[src/rtl/param_fifo.sv]
// param_fifo: synchronous single-clock FIFO with first-word fall-through read
// and a valid/ready handshake on both sides.
//
// Parameters:
//   WIDTH    data width in bits (>= 1)
//   DEPTH    number of entries, power of two (>= 2)
//   AF_LEVEL almost_full threshold, 1..DEPTH (almost_full = count >= AF_LEVEL)
//
// Ports:
//   clk, rst_n              clock, asynchronous active-low reset
//   in_valid/in_ready/in_data     write side (push = in_valid & in_ready)
//   out_valid/out_ready/out_data  read side  (pop  = out_valid & out_ready)
//   count                   stored entries, 0..DEPTH
//   almost_full             registered, count >= AF_LEVEL
//
// Optional feature: define PARAM_FIFO_BYPASS_EN to let a word offered to an
// empty FIFO appear on out_data in the same cycle; if it is taken in that
// cycle it is never stored.
module param_fifo #(
    parameter int unsigned WIDTH    = 8,
    parameter int unsigned DEPTH    = 16,
    parameter int unsigned AF_LEVEL = DEPTH - 2
) (
    input  logic                       clk,
    input  logic                       rst_n,
    input  logic                       in_valid,
    output logic                       in_ready,
    input  logic [WIDTH-1:0]           in_data,
    output logic                       out_valid,
    input  logic                       out_ready,
    output logic [WIDTH-1:0]           out_data,
    output logic [$clog2(DEPTH):0]     count,
    output logic                       almost_full
);

    localparam int unsigned PW = $clog2(DEPTH);
    localparam int unsigned CW = PW + 1;

    logic [WIDTH-1:0] mem_q [DEPTH];
    logic [PW-1:0]    wr_ptr_q, wr_ptr_d;
    logic [PW-1:0]    rd_ptr_q, rd_ptr_d;
    logic [CW-1:0]    count_q, count_d;
    logic             almost_full_q, almost_full_d;
    logic             in_ready_q, in_ready_d;
    logic             stored_valid_q, stored_valid_d;

    logic             push, pop, wr_en, rd_en, bypass_take;

    // Read side: head of storage, or (bypass build) the incoming word when empty.
`ifdef PARAM_FIFO_BYPASS_EN
    assign out_valid   = stored_valid_q | in_valid;
    assign out_data    = stored_valid_q ? mem_q[rd_ptr_q] : in_data;
    assign bypass_take = ~stored_valid_q & in_valid & out_ready;
`else
    assign out_valid   = stored_valid_q;
    assign out_data    = mem_q[rd_ptr_q];
    assign bypass_take = 1'b0;
`endif

    assign in_ready    = in_ready_q;
    assign count       = count_q;
    assign almost_full = almost_full_q;

    assign push  = in_valid & in_ready_q;
    assign pop   = out_valid & out_ready;
    // A bypassed word touches neither storage nor pointers.
    assign wr_en = push & ~bypass_take;
    assign rd_en = pop & ~bypass_take;

    // Next-state: pointers, occupancy and flags decoded from the next count.
    always_comb begin
        wr_ptr_d = wr_ptr_q;
        rd_ptr_d = rd_ptr_q;
        count_d  = count_q;
        if (wr_en) wr_ptr_d = wr_ptr_q + PW'(1);
        if (rd_en) rd_ptr_d = rd_ptr_q + PW'(1);
        case ({wr_en, rd_en})
            2'b10:   count_d = count_q + CW'(1);
            2'b01:   count_d = count_q - CW'(1);
            default: count_d = count_q;
        endcase
        in_ready_d     = (count_d != CW'(DEPTH));
        stored_valid_d = (count_d != CW'(0));
        almost_full_d  = (count_d >= CW'(AF_LEVEL));
    end

    // Control state.
    always_ff @(posedge clk or negedge rst_n) begin
        if (!rst_n) begin
            wr_ptr_q       <= '0;
            rd_ptr_q       <= '0;
            count_q        <= '0;
            almost_full_q  <= 1'b0;
            in_ready_q     <= 1'b1;
            stored_valid_q <= 1'b0;
        end else begin
            wr_ptr_q       <= wr_ptr_d;
            rd_ptr_q       <= rd_ptr_d;
            count_q        <= count_d;
            almost_full_q  <= almost_full_d;
            in_ready_q     <= in_ready_d;
            stored_valid_q <= stored_valid_d;
        end
    end

    // Storage array, intentionally not reset.
    always_ff @(posedge clk) begin
        if (wr_en) mem_q[wr_ptr_q] <= in_data;
    end

endmodule
[config.mk]
export PLATFORM = asap7
export DESIGN_NAME = param_fifo
export DESIGN_NICKNAME = d
export VERILOG_FILES = /design/src/rtl/param_fifo.sv
export SDC_FILE = /design/constraint.sdc
export NUM_CORES = 1
export LEC_CHECK = 0
export ABC_AREA = 1
export BUFFER_PORTS_ARGS = -buffer_cell BUFx2_ASAP7_75t_R
export CORE_MARGIN = 1
export CORE_UTILIZATION = 45
export CORNER = BC
export CTS_CLUSTER_DIAMETER = 25
export DETAILED_ROUTE_END_ITERATION = 10
export SYNTH_ARGS = -nofsm -noshare
export SYNTH_HDL_FRONTEND = slang
export SYNTH_SLANG_ARGS = --single-unit
[constraint.sdc]
# times in ps, capacitances in fF
create_clock -name clk -period 620 [get_ports clk]
set_input_delay 93 -clock clk [delete_from_list [all_inputs] [get_ports clk]]
set_output_delay 93 -clock clk [all_outputs]
set_load 2 [all_outputs]
[asap7_excerpts/config.mk]
# Some lines of asap7/config.mk
# The design's config.mk overrides what is set with ?=.
export DONT_USE_CELLS          = *x1p*_ASAP7* *xp*_ASAP7*
export DONT_USE_CELLS          += SDF* ICG*
export MIN_ROUTING_LAYER       ?= M2
export MIN_CLK_ROUTING_LAYER   ?= M4
export MAX_ROUTING_LAYER       ?= M7
[asap7_excerpts/tech.lef]
# Some lines of asap7/lef/asap7_tech_1x_201209.lef
LAYER M2
  TYPE ROUTING ;
  DIRECTION HORIZONTAL ;
  WIDTH 0.018 ;
  PITCH 0.045 0.036 ;
END M2
LAYER M3
  TYPE ROUTING ;
  DIRECTION VERTICAL ;
  PITCH 0.036 ;
  WIDTH 0.018 ;
END M3
LAYER M4
  TYPE ROUTING ;
  DIRECTION HORIZONTAL ;
  PITCH 0.048 ;
  WIDTH 0.024 ;
END M4
LAYER M5
  TYPE ROUTING ;
  DIRECTION VERTICAL ;
  PITCH 0.048 ;
  WIDTH 0.024 ;
END M5
LAYER M6
  TYPE ROUTING ;
  DIRECTION HORIZONTAL ;
  PITCH 0.064 ;
  WIDTH 0.032 ;
END M6
LAYER M7
  TYPE ROUTING ;
  DIRECTION VERTICAL ;
  PITCH 0.064 ;
  WIDTH 0.032 ;
  TYPE ROUTING ;
  DIRECTION VERTICAL ;
END M7
# Some lines of asap7/lef/asap7sc7p5t_28_R_1x_220121a.lef
SITE asap7sc7p5t
  CLASS CORE ;
  SIZE 0.054 BY 0.270 ;
END asap7sc7p5t
[asap7_excerpts/setRC.tcl]
# Some lines of asap7/setRC.tcl
# kohm/um and fF/um, for estimates until the routed wires are extracted.
set_layer_rc -layer M2 -resistance 4.62311E-02 -capacitance 1.84542E-01
set_layer_rc -layer M3 -resistance 3.63251E-02 -capacitance 1.53955E-01
set_layer_rc -layer M4 -resistance 2.03083E-02 -capacitance 1.89434E-01
set_layer_rc -layer M5 -resistance 1.93005E-02 -capacitance 1.71593E-01
set_layer_rc -layer M6 -resistance 1.18619E-02 -capacitance 1.76146E-01
set_layer_rc -layer M7 -resistance 1.25311E-02 -capacitance 1.47030E-01
set_wire_rc -signal -resistance 3.23151E-02 -capacitance 1.73323E-01
set_wire_rc -clock -resistance 5.13971E-02 -capacitance 1.44549E-01
[asap7_excerpts/cells.lib]
/* An excerpt, not the whole library; the values are those that the flow read. Cells: for some kinds
   of gate, the type with the most instances after synthesis (run 1). Some cells of the worst setup
   path after layout (run 1) are included. Delay tables are given for some arcs of that path, cut to
   the rows and columns near its slews and loads. The other tables are samples, cut to their first
   index points. Units and nominal conditions, the same in each file, are given once. Other cells,
   attributes and tables are omitted. */
/* asap7/lib/NLDM/asap7sc7p5t_AO_RVT_FF_nldm_211120.lib.gz */
library (asap7sc7p5t_AO_RVT_FF_nldm_211120) {
  delay_model : table_lookup;
  capacitive_load_unit (1,ff);
  leakage_power_unit : "1pW";
  time_unit : "1ps";
  voltage_unit : "1V";
  nom_temperature : 0;
  nom_voltage : 0.77;
  operating_conditions (PVT_0P77V_0C) {
    process : 1;
    temperature : 0;
    voltage : 0.77;
  }
  lu_table_template (delay_template_7x7_x1) {
    variable_1 : input_net_transition;
    variable_2 : total_output_net_capacitance;
  }
  cell (AO21x1_ASAP7_75t_R) {
    area : 0.08748;
    leakage_power () {
      value : 82.0151;
    }
    pin (Y) {
      direction : output;
      function : "(A1 * A2) + (B)";
    }
    pin (A1) {
      direction : input;
      capacitance : 0.620008;
    }
    pin (A2) {
      direction : input;
      capacitance : 0.634173;
    }
    pin (B) {
      direction : input;
      capacitance : 0.634463;
    }
  }
  cell (AOI21x1_ASAP7_75t_R) {
    area : 0.11664;
    pin (Y) {
      direction : output;
      function : "(!A1 * !B) + (!A2 * !B)";
      timing () {
        related_pin : "A2";
        timing_sense : negative_unate;
        timing_type : combinational;
        cell_rise (delay_template_7x7_x1) {
          index_1 ("10, 20, 40");
          index_2 ("0.36, 0.72, 1.44");
          values ( \
            "7.76555, 8.77546, 10.6628", \
            "9.39493, 10.5845, 12.7651", \
            "11.7534, 13.1869, 15.8286" \
          );
        }
      }
    }
    pin (A1) {
      direction : input;
      capacitance : 1.23979;
    }
    pin (A2) {
      direction : input;
      capacitance : 1.08977;
    }
    pin (B) {
      direction : input;
      capacitance : 1.24162;
    }
  }
}
/* asap7/lib/NLDM/asap7sc7p5t_INVBUF_RVT_FF_nldm_220122.lib.gz */
library (asap7sc7p5t_INVBUF_RVT_FF_nldm_211120) {
  lu_table_template (delay_template_7x7_x1) {
    variable_1 : input_net_transition;
    variable_2 : total_output_net_capacitance;
  }
  cell (INVx2_ASAP7_75t_R) {
    area : 0.05832;
    pin (Y) {
      direction : output;
      function : "!A";
      timing () {
        related_pin : "A";
        timing_sense : negative_unate;
        timing_type : combinational;
        cell_fall (delay_template_7x7_x1) {
          index_1 ("40, 80");
          index_2 ("23.04, 46.08");
          values ( \
            "40.8532, 67.3162", \
            "52.8341, 80.2448" \
          );
        }
      }
    }
    pin (A) {
      direction : input;
      capacitance : 1.32045;
    }
  }
}
/* asap7/lib/NLDM/asap7sc7p5t_OA_RVT_FF_nldm_211120.lib.gz */
library (asap7sc7p5t_OA_RVT_FF_nldm_211120) {
  lu_table_template (delay_template_7x7_x1) {
    variable_1 : input_net_transition;
    variable_2 : total_output_net_capacitance;
  }
  cell (OA21x2_ASAP7_75t_R) {
    area : 0.10206;
    leakage_power () {
      value : 118.393;
    }
    pin (Y) {
      direction : output;
      function : "(A1 * B) + (A2 * B)";
    }
    pin (A1) {
      direction : input;
      capacitance : 0.618357;
    }
    pin (A2) {
      direction : input;
      capacitance : 0.64849;
    }
    pin (B) {
      direction : input;
      capacitance : 0.636321;
    }
  }
  cell (OAI21x1_ASAP7_75t_R) {
    area : 0.11664;
    pin (Y) {
      direction : output;
      function : "(!A1 * !A2) + (!B)";
      timing () {
        related_pin : "A2";
        timing_sense : negative_unate;
        timing_type : combinational;
        cell_fall (delay_template_7x7_x1) {
          index_1 ("20, 40");
          index_2 ("0.72, 1.44");
          values ( \
            "8.36556, 10.1542", \
            "10.1684, 12.3779" \
          );
        }
      }
    }
    pin (A1) {
      direction : input;
      capacitance : 1.23921;
    }
    pin (A2) {
      direction : input;
      capacitance : 1.07892;
    }
    pin (B) {
      direction : input;
      capacitance : 1.37889;
    }
  }
}
/* asap7/lib/NLDM/asap7sc7p5t_SIMPLE_RVT_FF_nldm_211120.lib.gz */
library (asap7sc7p5t_SIMPLE_RVT_FF_nldm_250407) {
  lu_table_template (delay_template_7x7) {
    variable_1 : input_net_transition;
    variable_2 : total_output_net_capacitance;
  }
  power_lut_template (power_template_7x7) {
    variable_1 : input_transition_time;
    variable_2 : total_output_net_capacitance;
  }
  cell (NAND2x1_ASAP7_75t_R) {
    area : 0.08748;
    cell_leakage_power : 73.0228;
    leakage_power () {
      value : 73.0228;
    }
    pin (Y) {
      direction : output;
      function : "(!A) + (!B)";
      timing () {
        related_pin : "B";
        timing_sense : negative_unate;
        timing_type : combinational;
        cell_rise (delay_template_7x7) {
          index_1 ("20, 40");
          index_2 ("0.72, 1.44, 2.88");
          values ( \
            "10.0462, 12.84, 17.2648", \
            "13.3297, 16.99, 22.7989" \
          );
        }
      }
      internal_power () {
        related_pin : "B";
        rise_power (power_template_7x7) {
          index_1 ("5, 10");
          index_2 ("0.72, 1.44, 2.88");
          values ( \
            "0.258992, 0.283162, 0.305277", \
            "0.236216, 0.257186, 0.281577" \
          );
        }
      }
    }
    pin (A) {
      direction : input;
      capacitance : 1.07898;
    }
    pin (B) {
      direction : input;
      capacitance : 1.08055;
    }
  }
  cell (NOR2x1_ASAP7_75t_R) {
    area : 0.08748;
    pin (Y) {
      direction : output;
      function : "(!A * !B)";
      timing () {
        related_pin : "B";
        timing_sense : negative_unate;
        timing_type : combinational;
        cell_rise (delay_template_7x7) {
          index_1 ("80, 160");
          index_2 ("5.76, 11.52, 23.04, 46.08");
          values ( \
            "39.0425, 57.5385, 87.6138, 146.398", \
            "50.7146, 75.1764, 112.421, 172.605" \
          );
        }
      }
    }
    pin (A) {
      direction : input;
      capacitance : 1.08944;
    }
    pin (B) {
      direction : input;
      capacitance : 1.10419;
    }
  }
}
/* asap7/lib/NLDM/asap7sc7p5t_SEQ_RVT_FF_nldm_220123.lib */
library (asap7sc7p5t_SEQ_RVT_FF_nldm_220123) {
  lu_table_template (delay_template_7x7) {
    variable_1 : input_net_transition;
    variable_2 : total_output_net_capacitance;
  }
  power_lut_template (passive_power_template_7x1) {
    variable_1 : input_transition_time;
  }
  cell (DFFASRHQNx1_ASAP7_75t_R) {
    area : 0.37908;
    pin (QN) {
      direction : output;
      function : "IQN";
      timing () {
        related_pin : "CLK";
        timing_sense : non_unate;
        timing_type : rising_edge;
        cell_rise (delay_template_7x7) {
          index_1 ("10, 20, 40");
          index_2 ("0.72, 1.44, 2.88");
          values ( \
            "38.459, 42.001, 47.8334", \
            "41.1668, 44.7092, 50.5411", \
            "45.1073, 48.6359, 54.4694" \
          );
        }
      }
    }
    pin (CLK) {
      direction : input;
      capacitance : 0.503152;
    }
    pin (D) {
      direction : input;
      capacitance : 0.623429;
    }
    pin (RESETN) {
      direction : input;
      capacitance : 0.802909;
    }
    pin (SETN) {
      direction : input;
      capacitance : 1.16446;
    }
    ff (IQN,IQNN) {
      clear : "!SETN";
      clocked_on : "CLK";
      next_state : "!D";
      preset : "!RESETN";
    }
  }
  cell (DFFHQNx1_ASAP7_75t_R) {
    area : 0.2916;
    leakage_power () {
      value : 150.698;
    }
    pin (QN) {
      direction : output;
      function : "IQN";
    }
    pin (CLK) {
      direction : input;
      capacitance : 0.52201;
      internal_power () {
        when : "(!D * !QN)";
        fall_power (passive_power_template_7x1) {
          index_1 ("5, 10, 20");
          values ( \
            "0.729938, 0.724046, 0.718802" \
          );
        }
      }
    }
    pin (D) {
      direction : input;
      capacitance : 0.62135;
    }
    ff (IQN,IQNN) {
      clocked_on : "CLK";
      next_state : "!D";
    }
  }
}
# --- Use of the excerpt's cells after synthesis (run 1) ---
synth_cell_usage:
  columns: ["cell_type", "count", "total_area_um2"]
  rows:
  - ["NAND2x1", 138, 12.072]
  - ["DFFHQNx1", 128, 37.325]
  - ["AO21x1", 125, 10.935]
  - ["OA21x2", 109, 11.125]
  - ["NOR2x1", 57, 4.986]
  - ["AOI21x1", 28, 3.266]
  - ["OAI21x1", 18, 2.100]
  - ["DFFASRHQNx1", 16, 6.065]
  - ["INVx2", 3, 0.175]
  - ["other types (18)", 166, 13.224]
  - ["total", 788, 101.273]

# --- Cell delays on the worst setup path of the routed design (run 1) ---
# With extracted wires. A load is pins plus wire; the timer also models wire resistance, so a delay can differ from the table's value at that load.
layout_launch:
  path_type: "register to output"
  launch_clock_arrival_ps: 60.9
layout_path_arcs:
  columns: ["cell_type", "pins", "edge_in_out", "input_wire_delay_ps", "input_transition_ps", "fanout", "load_fF", "arc_delay_ps"]
  rows:
  - ["DFFASRHQNx1", "CLK to QN", "rise to rise", 0.0, 11.4, 1, 0.80, 39.2]
  - ["BUFx3", "A to Y", "rise to rise", 0.1, 13.7, 35, 29.45, 36.1]
  - ["INVx2", "A to Y", "rise to fall", 6.9, 70.2, 34, 27.38, 52.1]
  - ["NOR2x1", "B to Y", "fall to rise", 6.6, 86.5, 11, 15.52, 68.1]
  - ["INVx1", "A to Y", "rise to fall", 2.5, 108.6, 22, 18.35, 73.2]
  - ["OA21x2", "A2 to Y", "fall to fall", 7.2, 119.3, 1, 1.55, 37.6]
  - ["AOI21x1", "A2 to Y", "fall to rise", 0.2, 11.6, 1, 1.20, 10.3]
  - ["OAI21x1", "A2 to Y", "rise to fall", 0.1, 33.0, 1, 1.16, 10.8]
  - ["NAND2x1", "B to Y", "fall to rise", 0.1, 24.7, 1, 0.89, 11.5]
  - ["BUFx2", "A to Y", "rise to rise", 0.1, 13.0, 1, 2.33, 16.5]
layout_path_end:
  t_arrival_ps: 440.4
  required_ps: 527.0
  slack_ps: 86.6

==> results of run 1 <==
==> Yosys cell counts, types with 2 or more instances <==
master,n,area [sq um]
NAND3x1,2,0.321
XOR2x2,10,1.60
AOI22x1,10,1.46
AOI21x1,28,3.27
BUFx3,5,0.437
OAI21x1,18,2.10
NOR2x1,57,4.99
AND2x2,3,0.262
INVx1,71,3.11
DFFASRHQNx1,16,6.07
AO21x1,125,10.9
NOR3x1,3,0.481
BUFx2,42,3.06
NAND2x1,138,12.1
NAND2x2,5,0.729
NOR2x2,3,0.437
AND3x1,5,0.437
DFFHQNx1,128,37.3
INVx2,3,0.175
OA21x2,109,11.1
==> cells by family after synthesis <==
family                   after synthesis  synth area share (%)
AO/OA/AOI/OAI                        292                  28.9
XOR/XNOR                              10                  1.58
adder cells (fa/ha/maj)                1                 0.202
buffers and inverters                123                  6.85
flip-flops                           144                  42.8
other                                  1                0.0432
AND/OR/NAND/NOR                      217                  19.6
==> power by group <==
group / total, mW / internal, mW / switching (mW) / leakage [nW]
registers: 0.775 / 0.656 / 0.118 / 20.7
clock network: 0.386 / 0.243 / 0.142 / 5.36
logic: 0.980 / 0.484 / 0.496 / 35.8
==> worst paths after layout <==
| kind | from | end | slack, ps | depth (start not counted) |
|---|---|---|---|---|
| setup / recovery | rd_ptr_q[0]$_DFFE_PN0P_ | out_data[5] | 87 | 9 |
| hold / removal | rst_n | wr_ptr_q[3]$_DFFE_PN0P_ | 39 | 1 |
| hold reg to reg | mem_q[4][1]$_DFFE_PP_ | mem_q[4][1]$_DFFE_PP_ | 45 | 2 |
| max in group asynchronous | rst_n | in_ready$_DFF_PN1_ | 548 | 1 |
| setup reg to reg | in_ready$_DFF_PN1_ | out_valid$_DFF_PN0_ | 376 | 10 |
| min in group clk | mem_q[4][1]$_DFFE_PP_ | mem_q[4][1]$_DFFE_PP_ | 45 | 2 |
==> final cells by class <==
cell class	count	share of cell area, %
Multi-Input combinational cell	520	46.5
Clock inverter	6	0.399
Timing Repair Buffer	29	1.96
Tie cell	16	0.639
Sequential cell	144	39.6
Inverter	76	3.14
Tap cell	110	2.93
Clock buffer	25	4.83
==> registers in the layout (all words and copies together) (netlist names) <==
name and cells:
almost_full 1, count 5, in_ready 1, mem_q 128, out_valid 1, rd_ptr_q 4
wr_ptr_q 4
==> cell usage in the layout, fill, tap and decap left out, drive strengths merged <==
| master | n |
|---|---|
| OA21 | 109 |
| FA | 1 |
| INV | 82 |
| AND2 | 3 |
| AOI22 | 10 |
| OAI21 | 18 |
| NAND3 | 2 |
| AND3 | 5 |
| NOR3 | 3 |
| AO21 | 125 |
| DFFASRHQN | 16 |
| NOR2 | 60 |
| TIEHI | 16 |
| DFFHQN | 128 |
| OA31 | 1 |
| BUF | 54 |
| AOI211 | 1 |
| AOI21 | 28 |
| OR3 | 1 |
| NAND2 | 143 |
| XOR2 | 10 |
==> stage by stage <==
| step | setup slack, ps | instances | utilization, % |
|---|---|---|---|
| final | 86.6 | 926 | 49.3 |
| after global routing | 67.9 | 926 | 49.3 |
| after CTS | 96.0 | 926 | 49.3 |
| after detailed placement | 163 | 895 | 46.7 |
| after global placement | 170 | 895 | 46.7 |
| after floorplan | 348 | 803 | - |
==> routing by layer <==
metal | vias to the layer above | track usage, %
M1 | 2579 | -
M7 | - | 0
M5 | 0 | 2.35
M3 | 282 | 16.4
M4 | 44 | 1.73
M2 | 3671 | 23.4
M6 | 0 | 0
==> metrics.txt, run 1 <==
# TYPE chip_impl_metric gauge
chip_impl_info{name="criticalPathCategory",value="reg2out"} 1
chip_impl_metric{name="drt-pass1-iter-count",unit=""} 4
chip_impl_metric{name="cap_violations",unit=""} 0
chip_impl_metric{name="fmaxAchievable",unit="MHz"} 1870
chip_impl_info{name="top_layer",value="M5"} 1
chip_impl_metric{name="layout-drive-gt1-share",unit="%"} 24.0
chip_impl_metric{name="setup_total_negative_slack",unit="ps"} 0
chip_impl_metric{name="worstMarginPinSlew",unit="ps"} 171
chip_impl_info{name="timing.critical_path.slowest_stage_cell",value="INVx1"} 1
chip_impl_metric{name="syn_avg_cell_area",unit="sq um"} 0.129
chip_impl_metric{name="cell_area_after_technology_mapping",unit="sq um"} 101
chip_impl_metric{name="footprint_of_the_multi_input_gates",unit="sq um"} 50.9
chip_impl_metric{name="drv_slew",unit=""} 0
chip_impl_info{name="cp-start-kind",value="flop"} 1
chip_impl_info{name="outcome",value="finished, final reports clean"} 1
chip_impl_metric{name="number_of_storage_elements_in_the_synthesis_netlist",unit=""} 144
chip_impl_metric{name="gp_congestion",unit=""} 0.570
chip_impl_metric{name="postLayoutCellArea",unit="sq um"} 110
chip_impl_metric{name="post-cts-setup-buffers",unit=""} 0
chip_impl_metric{name="m4_wirelength",unit="microns"} 136
chip_impl_metric{name="antenna_cells_inserted",unit=""} 0
chip_impl_metric{name="routed-wl-m3",unit="microns"} 931
chip_impl_metric{name="tritoncts_num_sinks",unit=""} 144
chip_impl_metric{name="m2Wirelength",unit="microns"} 938
chip_impl_info{name="timing.hold.worst.class",value="in2async"} 1
chip_impl_metric{name="fraction_of_the_yosys_area_taken_by_sequential_cells",unit="%"} 42.8
chip_impl_metric{name="number_of_i_o_pins",unit=""} 28
chip_impl_metric{name="post_dp_cell_area",unit="sq um"} 104
chip_impl_metric{name="die-height",unit="microns"} 17.0
chip_impl_metric{name="power.ir.vdd_worst",unit="mV"} 5.22
chip_impl_metric{name="cts_htree_levels",unit=""} 4
chip_impl_metric{name="fill_count",unit=""} 1180
chip_impl_info{name="cts_tree",value="built"} 1
chip_impl_metric{name="crit_buf_inv",unit=""} 4
chip_impl_metric{name="timing.critical_path.required",unit="ps"} 527
chip_impl_info{name="ys.flop_type",value="DFFHQNx1"} 1
chip_impl_info{name="path_cells",value="BUFx3, INVx2, NOR2x1, INVx1, OA21x2, AOI21x1, OAI21x1, NAND2x1, BUFx2"} 1
chip_impl_metric{name="design.core.area",unit="sq um"} 222
chip_impl_metric{name="totalWireLength",unit="microns"} 2060
chip_impl_metric{name="num_rows",unit=""} 55
chip_impl_metric{name="clock_tree.buffer_depth",unit=""} 2
chip_impl_metric{name="worst_hold_slack",unit="ps"} 38.8
chip_impl_metric{name="fin_crit_sh",unit="%"} 86.0
chip_impl_info{name="endpoint_kind",value="primary output"} 1
chip_impl_metric{name="grt_first_pass_wirelength",unit="microns"} 3170
chip_impl_metric{name="crit_path_max_fanout",unit=""} 35
chip_impl_metric{name="grt_overflow",unit=""} 0
chip_impl_info{name="rsz0062_at_grt",value="false"} 1
chip_impl_metric{name="resized_after_cts",unit=""} 0
chip_impl_metric{name="via_per_inst",unit=""} 7.10
chip_impl_metric{name="crit_path_max_incr_delay",unit="ps"} 73
chip_impl_metric{name="finalPower",unit="mW"} 2.14
chip_impl_metric{name="drc_errors",unit=""} 0
chip_impl_metric{name="track_usage",unit="%"} 8.92
chip_impl_metric{name="power.density_cell_area",unit="nW/um^2"} 19500
chip_impl_metric{name="synth.lib_cells_used.distinct",unit=""} 27
chip_impl_metric{name="async_reset_ff_share",unit="%"} 11.1
chip_impl_metric{name="timing.max_slew.rel_slack",unit="%"} 46.4
chip_impl_metric{name="start_util",unit="%"} 45.6
chip_impl_metric{name="timing.clock.skew",unit="ps"} 3.39
chip_impl_metric{name="port-buffer-count",unit=""} 27
chip_impl_metric{name="die_x",unit="microns"} 17.0
chip_impl_metric{name="clock_edge_transition_at_the_registers_on_the_reported_setup_and_hold_paths",unit="ps"} 12
chip_impl_metric{name="tritoncts_buffers",unit=""} 17
chip_impl_info{name="cts_root_buffer",value="BUFx4"} 1
chip_impl_metric{name="nNetsFinal",unit=""} 817
chip_impl_metric{name="hold_buffers",unit=""} 0
chip_impl_metric{name="detailed_place_hpwl",unit="microns"} 1430
chip_impl_metric{name="timing.critical_path.arrival",unit="ps"} 440
chip_impl_metric{name="ys_warn_count",unit=""} 1
chip_impl_metric{name="die_area",unit="sq um"} 289
chip_impl_metric{name="drt_iter0_drc",unit=""} 107
chip_impl_metric{name="hold_viol",unit=""} 0
chip_impl_info{name="critPathTopFamily",value="buffers and inverters"} 1
chip_impl_metric{name="routed_wire_length_per_instance",unit="microns"} 2.22
chip_impl_metric{name="number_of_global_route_vias_before_repair",unit=""} 5934
chip_impl_metric{name="clk_latency_worst_skew_pair",unit="ps"} 61
chip_impl_metric{name="setup_viol_count_final",unit=""} 0
chip_impl_metric{name="seq_area",unit="sq um"} 43.4
chip_impl_metric{name="drt.antenna.violating_nets",unit=""} 0
chip_impl_metric{name="via_count_of_the_routed_design",unit=""} 6576
chip_impl_metric{name="fin_crit",unit="ps"} 533
chip_impl_metric{name="syn_inst",unit=""} 788
chip_impl_metric{name="largest_net_degree_at_the_start_of_global_routing",unit=""} 36
chip_impl_metric{name="areaGrowthSynthToFinish",unit="%"} 8.13
chip_impl_metric{name="p_leak",unit="nW"} 61.8
Note: power is estimated with default switching activity, not from simulation.
==> run 2, diff against run 1 <==
Settings changed: ABC_AREA 1 to unset.
==> run 2 against run 1 <==
Non-clock buffer count increased by 3. Die area shrank 1.2%. Clock-buffer cell count grew 1.
==> metrics.txt, run 2 <==
# TYPE chip_impl_metric gauge
chip_impl_metric{name="timing.critical_path.arrival",unit="ps"} 380
chip_impl_info{name="most_frequent_standard_cell_in_the_layout_excluding_fill_and_tap_cells",value="DFFHQNx1"} 1
chip_impl_metric{name="die_x",unit="microns"} 16.9
chip_impl_metric{name="drv_slew",unit=""} 0
chip_impl_info{name="outcome",value="finished, final reports clean"} 1
chip_impl_metric{name="via_count_of_the_routed_design",unit=""} 6569
chip_impl_metric{name="p_sw",unit="uW"} 734
chip_impl_metric{name="cell_area_after_technology_mapping",unit="sq um"} 99.9
chip_impl_metric{name="setup_viol_count_final",unit=""} 0
chip_impl_metric{name="tritoncts_buffers",unit=""} 17
chip_impl_metric{name="crit_path_max_fanout",unit=""} 35
chip_impl_metric{name="worstMarginPinSlew",unit="ps"} 205
chip_impl_metric{name="die_area",unit="sq um"} 286
chip_impl_metric{name="design.core.area",unit="sq um"} 217
chip_impl_metric{name="cts_htree_levels",unit=""} 4
chip_impl_metric{name="number_of_i_o_pins",unit=""} 28
chip_impl_info{name="ys.flop_type",value="DFFHQNx1"} 1
chip_impl_info{name="timing.hold.worst.class",value="in2async"} 1
chip_impl_metric{name="track_usage",unit="%"} 8.81
chip_impl_metric{name="p_leak",unit="nW"} 64.1
chip_impl_metric{name="fmaxAchievable",unit="MHz"} 2120
chip_impl_metric{name="synth_top_area_share",unit="%"} 37.4
chip_impl_metric{name="fin_crit_sh",unit="%"} 76.3
chip_impl_info{name="yosys.area.top_type",value="DFFHQNx1"} 1
chip_impl_metric{name="clock_tree.buffer_depth",unit=""} 2
chip_impl_metric{name="totalWireLength",unit="microns"} 2000
chip_impl_info{name="cp-start-kind",value="flop"} 1
chip_impl_info{name="cts_root_buffer",value="BUFx4"} 1
chip_impl_metric{name="number_of_storage_elements_in_the_synthesis_netlist",unit=""} 144
chip_impl_info{name="largest_register",value="mem_q"} 1
chip_impl_metric{name="antenna_cells_inserted",unit=""} 0
chip_impl_metric{name="tritoncts_num_sinks",unit=""} 144
chip_impl_metric{name="fin_crit",unit="ps"} 473
chip_impl_metric{name="routed_wire_length_per_instance",unit="microns"} 2.19
chip_impl_info{name="endpoint_kind",value="primary output"} 1
chip_impl_info{name="cts_tree",value="built"} 1
chip_impl_metric{name="port-buffer-count",unit=""} 27
chip_impl_metric{name="ys_warn_count",unit=""} 1
chip_impl_metric{name="syn_avg_cell_area",unit="sq um"} 0.127
chip_impl_metric{name="gp_congestion",unit=""} 0.545
chip_impl_info{name="r2r_start",value="rd_ptr_q[0]$_DFFE_PN0P_"} 1
chip_impl_metric{name="synth_xor_xnor_area_share",unit="%"} 1.62
chip_impl_info{name="crit_path_start",value="rd_ptr_q[0]$_DFFE_PN0P_"} 1
chip_impl_metric{name="syn_inst",unit=""} 784
chip_impl_metric{name="hold_viol",unit=""} 0
chip_impl_metric{name="p_sw_share",unit="%"} 33.0
chip_impl_metric{name="worst_hold_slack",unit="ps"} 34.2
chip_impl_metric{name="start_util",unit="%"} 46.1
chip_impl_metric{name="setup_total_negative_slack",unit="ps"} 0
chip_impl_metric{name="fraction_of_the_yosys_area_taken_by_sequential_cells",unit="%"} 43.4
chip_impl_metric{name="hold_buffers",unit=""} 0
chip_impl_info{name="final_cell_mix",value="128 x DFFHQNx1, 116 x AO21x1, 103 x NAND2x1"} 1
chip_impl_metric{name="async_reset_ff_share",unit="%"} 11.1
chip_impl_metric{name="synth_compound_area_share",unit="%"} 25.1
chip_impl_metric{name="power.ir.vdd_worst",unit="mV"} 4.32
chip_impl_metric{name="drt-pass1-iter-count",unit=""} 4
chip_impl_metric{name="via_per_inst",unit=""} 7.19
chip_impl_metric{name="clock_edge_transition_at_the_registers_on_the_reported_setup_and_hold_paths",unit="ps"} 13
chip_impl_metric{name="power.share.clock",unit="%"} 18.2
chip_impl_metric{name="grt_overflow",unit=""} 0
chip_impl_metric{name="nNetsFinal",unit=""} 806
chip_impl_metric{name="cap_violations",unit=""} 0
chip_impl_metric{name="post-cts-setup-buffers",unit=""} 0
chip_impl_metric{name="resized_after_cts",unit=""} 0
chip_impl_info{name="synthMostInstantiatedCell",value="DFFHQNx1"} 1
chip_impl_metric{name="num_rows",unit=""} 54
chip_impl_metric{name="synthSimpleGateAreaFrac",unit="%"} 21.9
chip_impl_metric{name="largest_reg_flops",unit=""} 128
chip_impl_metric{name="timing.clock.skew",unit="ps"} 4.81
chip_impl_metric{name="timing.max_slew.rel_slack",unit="%"} 35.9
chip_impl_metric{name="comb_power_share",unit="%"} 44.2
chip_impl_metric{name="die-height",unit="microns"} 16.9
chip_impl_metric{name="largest_net_degree_at_the_start_of_global_routing",unit=""} 36
chip_impl_metric{name="post_synth_fa_ha_maj_area_fraction",unit="%"} 0.204
chip_impl_metric{name="share_seq_of_total_power",unit="%"} 37.6
chip_impl_metric{name="clk_latency_worst_skew_pair",unit="ps"} 64
chip_impl_metric{name="p_int",unit="mW"} 1.49
chip_impl_metric{name="synth.lib_cells_used.distinct",unit=""} 32
chip_impl_metric{name="power.density_cell_area",unit="nW/um^2"} 20700
chip_impl_metric{name="areaGrowthSynthToFinish",unit="%"} 7.98
chip_impl_metric{name="number_of_global_route_vias_before_repair",unit=""} 6019
chip_impl_info{name="rsz0062_at_grt",value="false"} 1
chip_impl_info{name="main_combinational_cell_family_by_area_after_synthesis",value="compound AO/OA/AOI/OAI gates"} 1
chip_impl_metric{name="grt_first_pass_wirelength",unit="microns"} 3140
chip_impl_metric{name="drt.antenna.violating_nets",unit=""} 0
chip_impl_info{name="ys_top_cells_by_area",value="DFFHQNx1 37%, AO21x1 10%, NAND2x1 9.0%"} 1
chip_impl_metric{name="drc_errors",unit=""} 0
chip_impl_info{name="criticalPathCategory",value="reg2out"} 1
chip_impl_info{name="synth_top_cells_by_count",value="128 x DFFHQNx1, 116 x AO21x1, 103 x NAND2x1"} 1
chip_impl_metric{name="layout-drive-gt1-share",unit="%"} 29.1
chip_impl_metric{name="timing.critical_path.required",unit="ps"} 527
chip_impl_metric{name="drt_iter0_drc",unit=""} 138
chip_impl_metric{name="detailed_place_hpwl",unit="microns"} 1300
[run 2: changes by cell type in the layout (fill, tap and decap cells not counted), moves of 10 or more]
cell	before	now
NAND2x1	138	103
AOI22x1	10	0
OA21x2	109	74
AND2x2	3	17
NOR2x1	57	75
AOI21x1	28	1
OR3x1	1	19
OA211x2	0	52
[run 2: layout make-up]
class,count,area [sq um]
multi-input combinational,508,48.8
timing repair buffer,32,2.52
fill,1115,109
tap,108,3.15
inverter,74,3.31
tie,16,0.700
sequential,144,43.4
clock buffer,26,5.64
clock inverter,5,0.394
[run 2: power groups by stage]
stage | clock network [mW] | logic [mW] | registers [mW]
detailed placement | 0 | 0.983 | 0.849
finish | 0.405 | 0.986 | 0.838
CTS | 0.407 | 0.988 | 0.839
floorplan | 0 | 0.903 | 0.808
global route | 0.419 | 1.03 | 0.849
global placement | 0 | 0.979 | 0.849
[run 2: cells by family after synthesis]
logic type               count (synthesis)
AO/OA/AOI/OAI                          253
AND/OR/NAND/NOR                        244
flip-flops                             144
buffers and inverters                  131
XOR/XNOR                                10
adder cells (fa/ha/maj)                  1
other                                    1
[run 2: worst paths after layout]
kind                                      endpoint  slack, ps  cells after the start
max                                    out_data[6]        147                      7
min                        rd_ptr_q[1]$_DFFE_PN0P_         34                      1
max reg2reg                rd_ptr_q[3]$_DFFE_PN0P_        312                      5
min reg2reg                  mem_q[3][2]$_DFFE_PP_         45                      2
max in group asynchronous       in_ready$_DFF_PN1_        546                      1
min in group clk             mem_q[3][2]$_DFFE_PP_         45                      2
[run 2: metrics by stage]
| step | worst slack, ps | cells | util (%) | total power, mW | cell area [sq um] |
|---|---|---|---|---|---|
| CTS | 148 | 913 | 49.8 | 2.23 | 108 |
| finish | 147 | 913 | 49.8 | 2.23 | 108 |
| floorplan | 348 | 799 | - | 1.71 | 101 |
| detailed placement | 214 | 882 | 47.0 | 1.83 | 102 |
| global route | 131 | 913 | 49.8 | 2.30 | 108 |
| global placement | 216 | 882 | 47.0 | 1.83 | 102 |
[run 2: layer usage]
metal | wire length (microns) | global-route usage, %
M7 | 0 | 0
M6 | 0 | 0
M5 | 31 | 1.81
M4 | 133 | 2.25
M3 | 980 | 17.6
M2 | 854 | 21.2
[run 2: critical path: stages, from the launching register on]
cell and delay (ps):
DFFASRHQNx1 119, INVx1 81, AO21x1 24, OA21x2 16
OAI21x1 8, OA211x2 32, AO21x1 17, BUFx2 16
==> run 3, diff against run 2 <==
Clock period 620 ps to 469 ps, I/O delays scaled along.
==> run 3 against run 2 <==
Clock power rose by 20%. Die area did not move. First-iteration DRC count is 2.2% higher. Via count fell by 0.84%. Routed wire length unchanged. Critical path depth is 1 lower. Final area decreased by 0.66%. Final cell count unchanged. Global-route usage hardly changed. Clock-buffer cell count unchanged. Register-to-register slack got worse by 83 ps. Non-clock buffer count down 1. Critical path type unchanged. Largest power group unchanged.
==> metrics.txt, run 3 (synthesized netlist as in run 2, its figures left out) <==
# TYPE chip_impl_metric gauge
chip_impl_metric{name="antenna_cells_inserted",unit=""} 0
chip_impl_metric{name="nNetsFinal",unit=""} 805
chip_impl_metric{name="areaGrowthSynthToFinish",unit="%"} 7.27
chip_impl_metric{name="tritoncts_num_sinks",unit=""} 144
chip_impl_metric{name="postLayoutCellArea",unit="sq um"} 107
chip_impl_info{name="most_frequent_standard_cell_in_the_layout_excluding_fill_and_tap_cells",value="DFFHQNx1"} 1
chip_impl_info{name="crit_path_start",value="rd_ptr_q[0]$_DFFE_PN0P_"} 1
chip_impl_metric{name="grt_use_m4",unit="%"} 2.24
chip_impl_metric{name="fin_crit",unit="ps"} 375
chip_impl_metric{name="m2Wirelength",unit="microns"} 878
chip_impl_info{name="critPathTopFamily",value="compound AO/OA/AOI/OAI gates"} 1
chip_impl_metric{name="drc_errors",unit=""} 0
chip_impl_metric{name="clk_latency_worst_skew_pair",unit="ps"} 62
chip_impl_metric{name="clock_tree.buffer_depth",unit=""} 2
chip_impl_metric{name="hold_buffers",unit=""} 0
chip_impl_metric{name="timing.clock.skew",unit="ps"} 4.02
chip_impl_metric{name="drt.antenna.violating_nets",unit=""} 0
chip_impl_metric{name="num_rows",unit=""} 54
chip_impl_metric{name="m3_usage",unit="%"} 16.4
chip_impl_metric{name="setup_viol_count_final",unit=""} 0
chip_impl_metric{name="crit_path_max_fanout",unit=""} 85
chip_impl_metric{name="drv_slew",unit=""} 0
chip_impl_metric{name="tritoncts_buffers",unit=""} 17
chip_impl_metric{name="grt_first_pass_wirelength",unit="microns"} 3140
chip_impl_info{name="r2r_start",value="in_ready$_DFF_PN1_"} 1
chip_impl_info{name="rsz0062_at_grt",value="false"} 1
chip_impl_metric{name="timing.max_slew.rel_slack",unit="%"} 49.3
chip_impl_info{name="timing.critical_path.slowest_stage_cell",value="OA211x2"} 1
chip_impl_metric{name="cts_htree_levels",unit=""} 4
chip_impl_info{name="busiest_metal_layer_after_global_routing",value="M2"} 1
chip_impl_metric{name="routed_wire_length_per_instance",unit="microns"} 2.19
chip_impl_metric{name="timing.critical_path.arrival",unit="ps"} 304
chip_impl_info{name="largest_register",value="mem_q"} 1
chip_impl_metric{name="layout-drive-gt1-share",unit="%"} 29.1
chip_impl_info{name="final_cell_mix",value="128 x DFFHQNx1, 116 x AO21x1, 103 x NAND2x1"} 1
chip_impl_metric{name="crit_path_max_incr_delay",unit="ps"} 50
chip_impl_metric{name="cap_violations",unit=""} 0
chip_impl_info{name="cts_tree",value="built"} 1
chip_impl_metric{name="detailed_place_hpwl",unit="microns"} 1330
chip_impl_metric{name="design.core.area",unit="sq um"} 217
chip_impl_metric{name="power.density_cell_area",unit="nW/um^2"} 27000
chip_impl_metric{name="number_of_i_o_pins",unit=""} 28
chip_impl_metric{name="worstMarginPinSlew",unit="ps"} 162
chip_impl_info{name="cts_root_buffer",value="BUFx4"} 1
chip_impl_metric{name="globalRoutem2Util",unit="%"} 22.5
chip_impl_metric{name="crit_buf_inv",unit=""} 2
chip_impl_metric{name="via_count_of_the_routed_design",unit=""} 6514
chip_impl_metric{name="drt-pass1-iter-count",unit=""} 4
chip_impl_metric{name="via_per_inst",unit=""} 7.13
chip_impl_metric{name="totalWireLength",unit="microns"} 2000
chip_impl_metric{name="track_usage",unit="%"} 8.77
chip_impl_metric{name="port-buffer-count",unit=""} 27
chip_impl_metric{name="routed-wl-m3",unit="microns"} 915
chip_impl_metric{name="clock_edge_transition_at_the_registers_on_the_reported_setup_and_hold_paths",unit="ps"} 12
chip_impl_info{name="path_cells",value="BUFx6f, OA211x2, OR3x1, AND3x1, AO21x1, BUFx2"} 1
chip_impl_metric{name="largest_net_degree_at_the_start_of_global_routing",unit=""} 86
chip_impl_metric{name="hold_viol",unit=""} 0
chip_impl_metric{name="fmaxAchievable",unit="MHz"} 2670
chip_impl_metric{name="setup_total_negative_slack",unit="ps"} 0
chip_impl_metric{name="finalPower",unit="mW"} 2.89
chip_impl_metric{name="drt_iter0_drc",unit=""} 141
chip_impl_metric{name="die_area",unit="sq um"} 286
chip_impl_metric{name="power.ir.vdd_worst",unit="mV"} 5.82
chip_impl_info{name="timing.hold.worst.class",value="in2async"} 1
chip_impl_metric{name="fin_crit_sh",unit="%"} 79.9
chip_impl_metric{name="post_dp_cell_area",unit="sq um"} 102
chip_impl_metric{name="start_util",unit="%"} 46.1
chip_impl_info{name="outcome",value="finished, final reports clean"} 1
chip_impl_metric{name="m4_wirelength",unit="microns"} 174
chip_impl_metric{name="die-height",unit="microns"} 16.9
chip_impl_metric{name="grt_overflow",unit=""} 0
chip_impl_metric{name="timing.critical_path.required",unit="ps"} 399
chip_impl_info{name="cp-start-kind",value="flop"} 1
chip_impl_info{name="criticalPathCategory",value="reg2out"} 1
chip_impl_metric{name="largest_reg_flops",unit=""} 128
chip_impl_info{name="endpoint_kind",value="primary output"} 1
chip_impl_metric{name="die_x",unit="microns"} 16.9
chip_impl_metric{name="post-cts-setup-buffers",unit=""} 0
chip_impl_metric{name="resized_after_cts",unit=""} 0
chip_impl_metric{name="number_of_global_route_vias_before_repair",unit=""} 5851
chip_impl_metric{name="p_leak",unit="nW"} 63.2
chip_impl_metric{name="gp_congestion",unit=""} 0.565
==> run 3: worst reg2reg max path, stage delays in order (launching register included) <==
cell and delay [ps]:
DFFASRHQNx1 50, INVx2 11, AND2x2 23, AND3x1 50, NAND2x1 64, OA21x2 33
==> run 3: stage by stage <==
stage	util (%)	hold slack, ps	cells	setup WS, ps
detailed placement	47.0	44.7	881	168
global placement	47.0	44.6	881	171
global route	49.5	13.0	913	88.8
finish	49.5	14.9	913	94.3
floorplan	-	43.6	799	220
CTS	49.5	14.7	913	101
==> run 3: layout make-up <==
class / instances / area (sq um)
multi-input cells: 508 / 48.8
clock inverters: 6 / 0.467
well taps: 108 / 3.15
repair buffers: 31 / 2.38
fillers: 1095 / 109
flip-flops and latches: 144 / 43.4
tie cells: 16 / 0.700
inverters: 74 / 3.31
clock buffers: 26 / 5.00
==> run 3: path summary, 6_finish.rpt <==
kind | cells after the start | slack [ps] | end
max in group asynchronous | 1 | 418 | in_ready$_DFF_PN1_
setup / recovery | 6 | 94 | out_data[2]
setup reg to reg | 5 | 228 | mem_q[1][2]$_DFFE_PP_
min in group clk | 3 | 36 | rd_ptr_q[0]$_DFFE_PN0P_
hold / removal | 1 | 15 | rd_ptr_q[1]$_DFFE_PN0P_
hold reg to reg | 2 | 46 | mem_q[3][1]$_DFFE_PP_
==> run 3: routing by layer <==
layer	vias to the layer above	share of wire [%]
M7	-	0
M4	31	8.7
M2	3582	44
M1	2578	-
M6	0	0
M3	323	46
M5	0	1.6
==> run 3: where the power goes <==
group	switching, mW	total [mW]	internal [mW]
combinational	0.605	1.33	0.724
sequential	0.179	1.08	0.897
clock	0.188	0.487	0.299
total	0.971	2.89	1.92
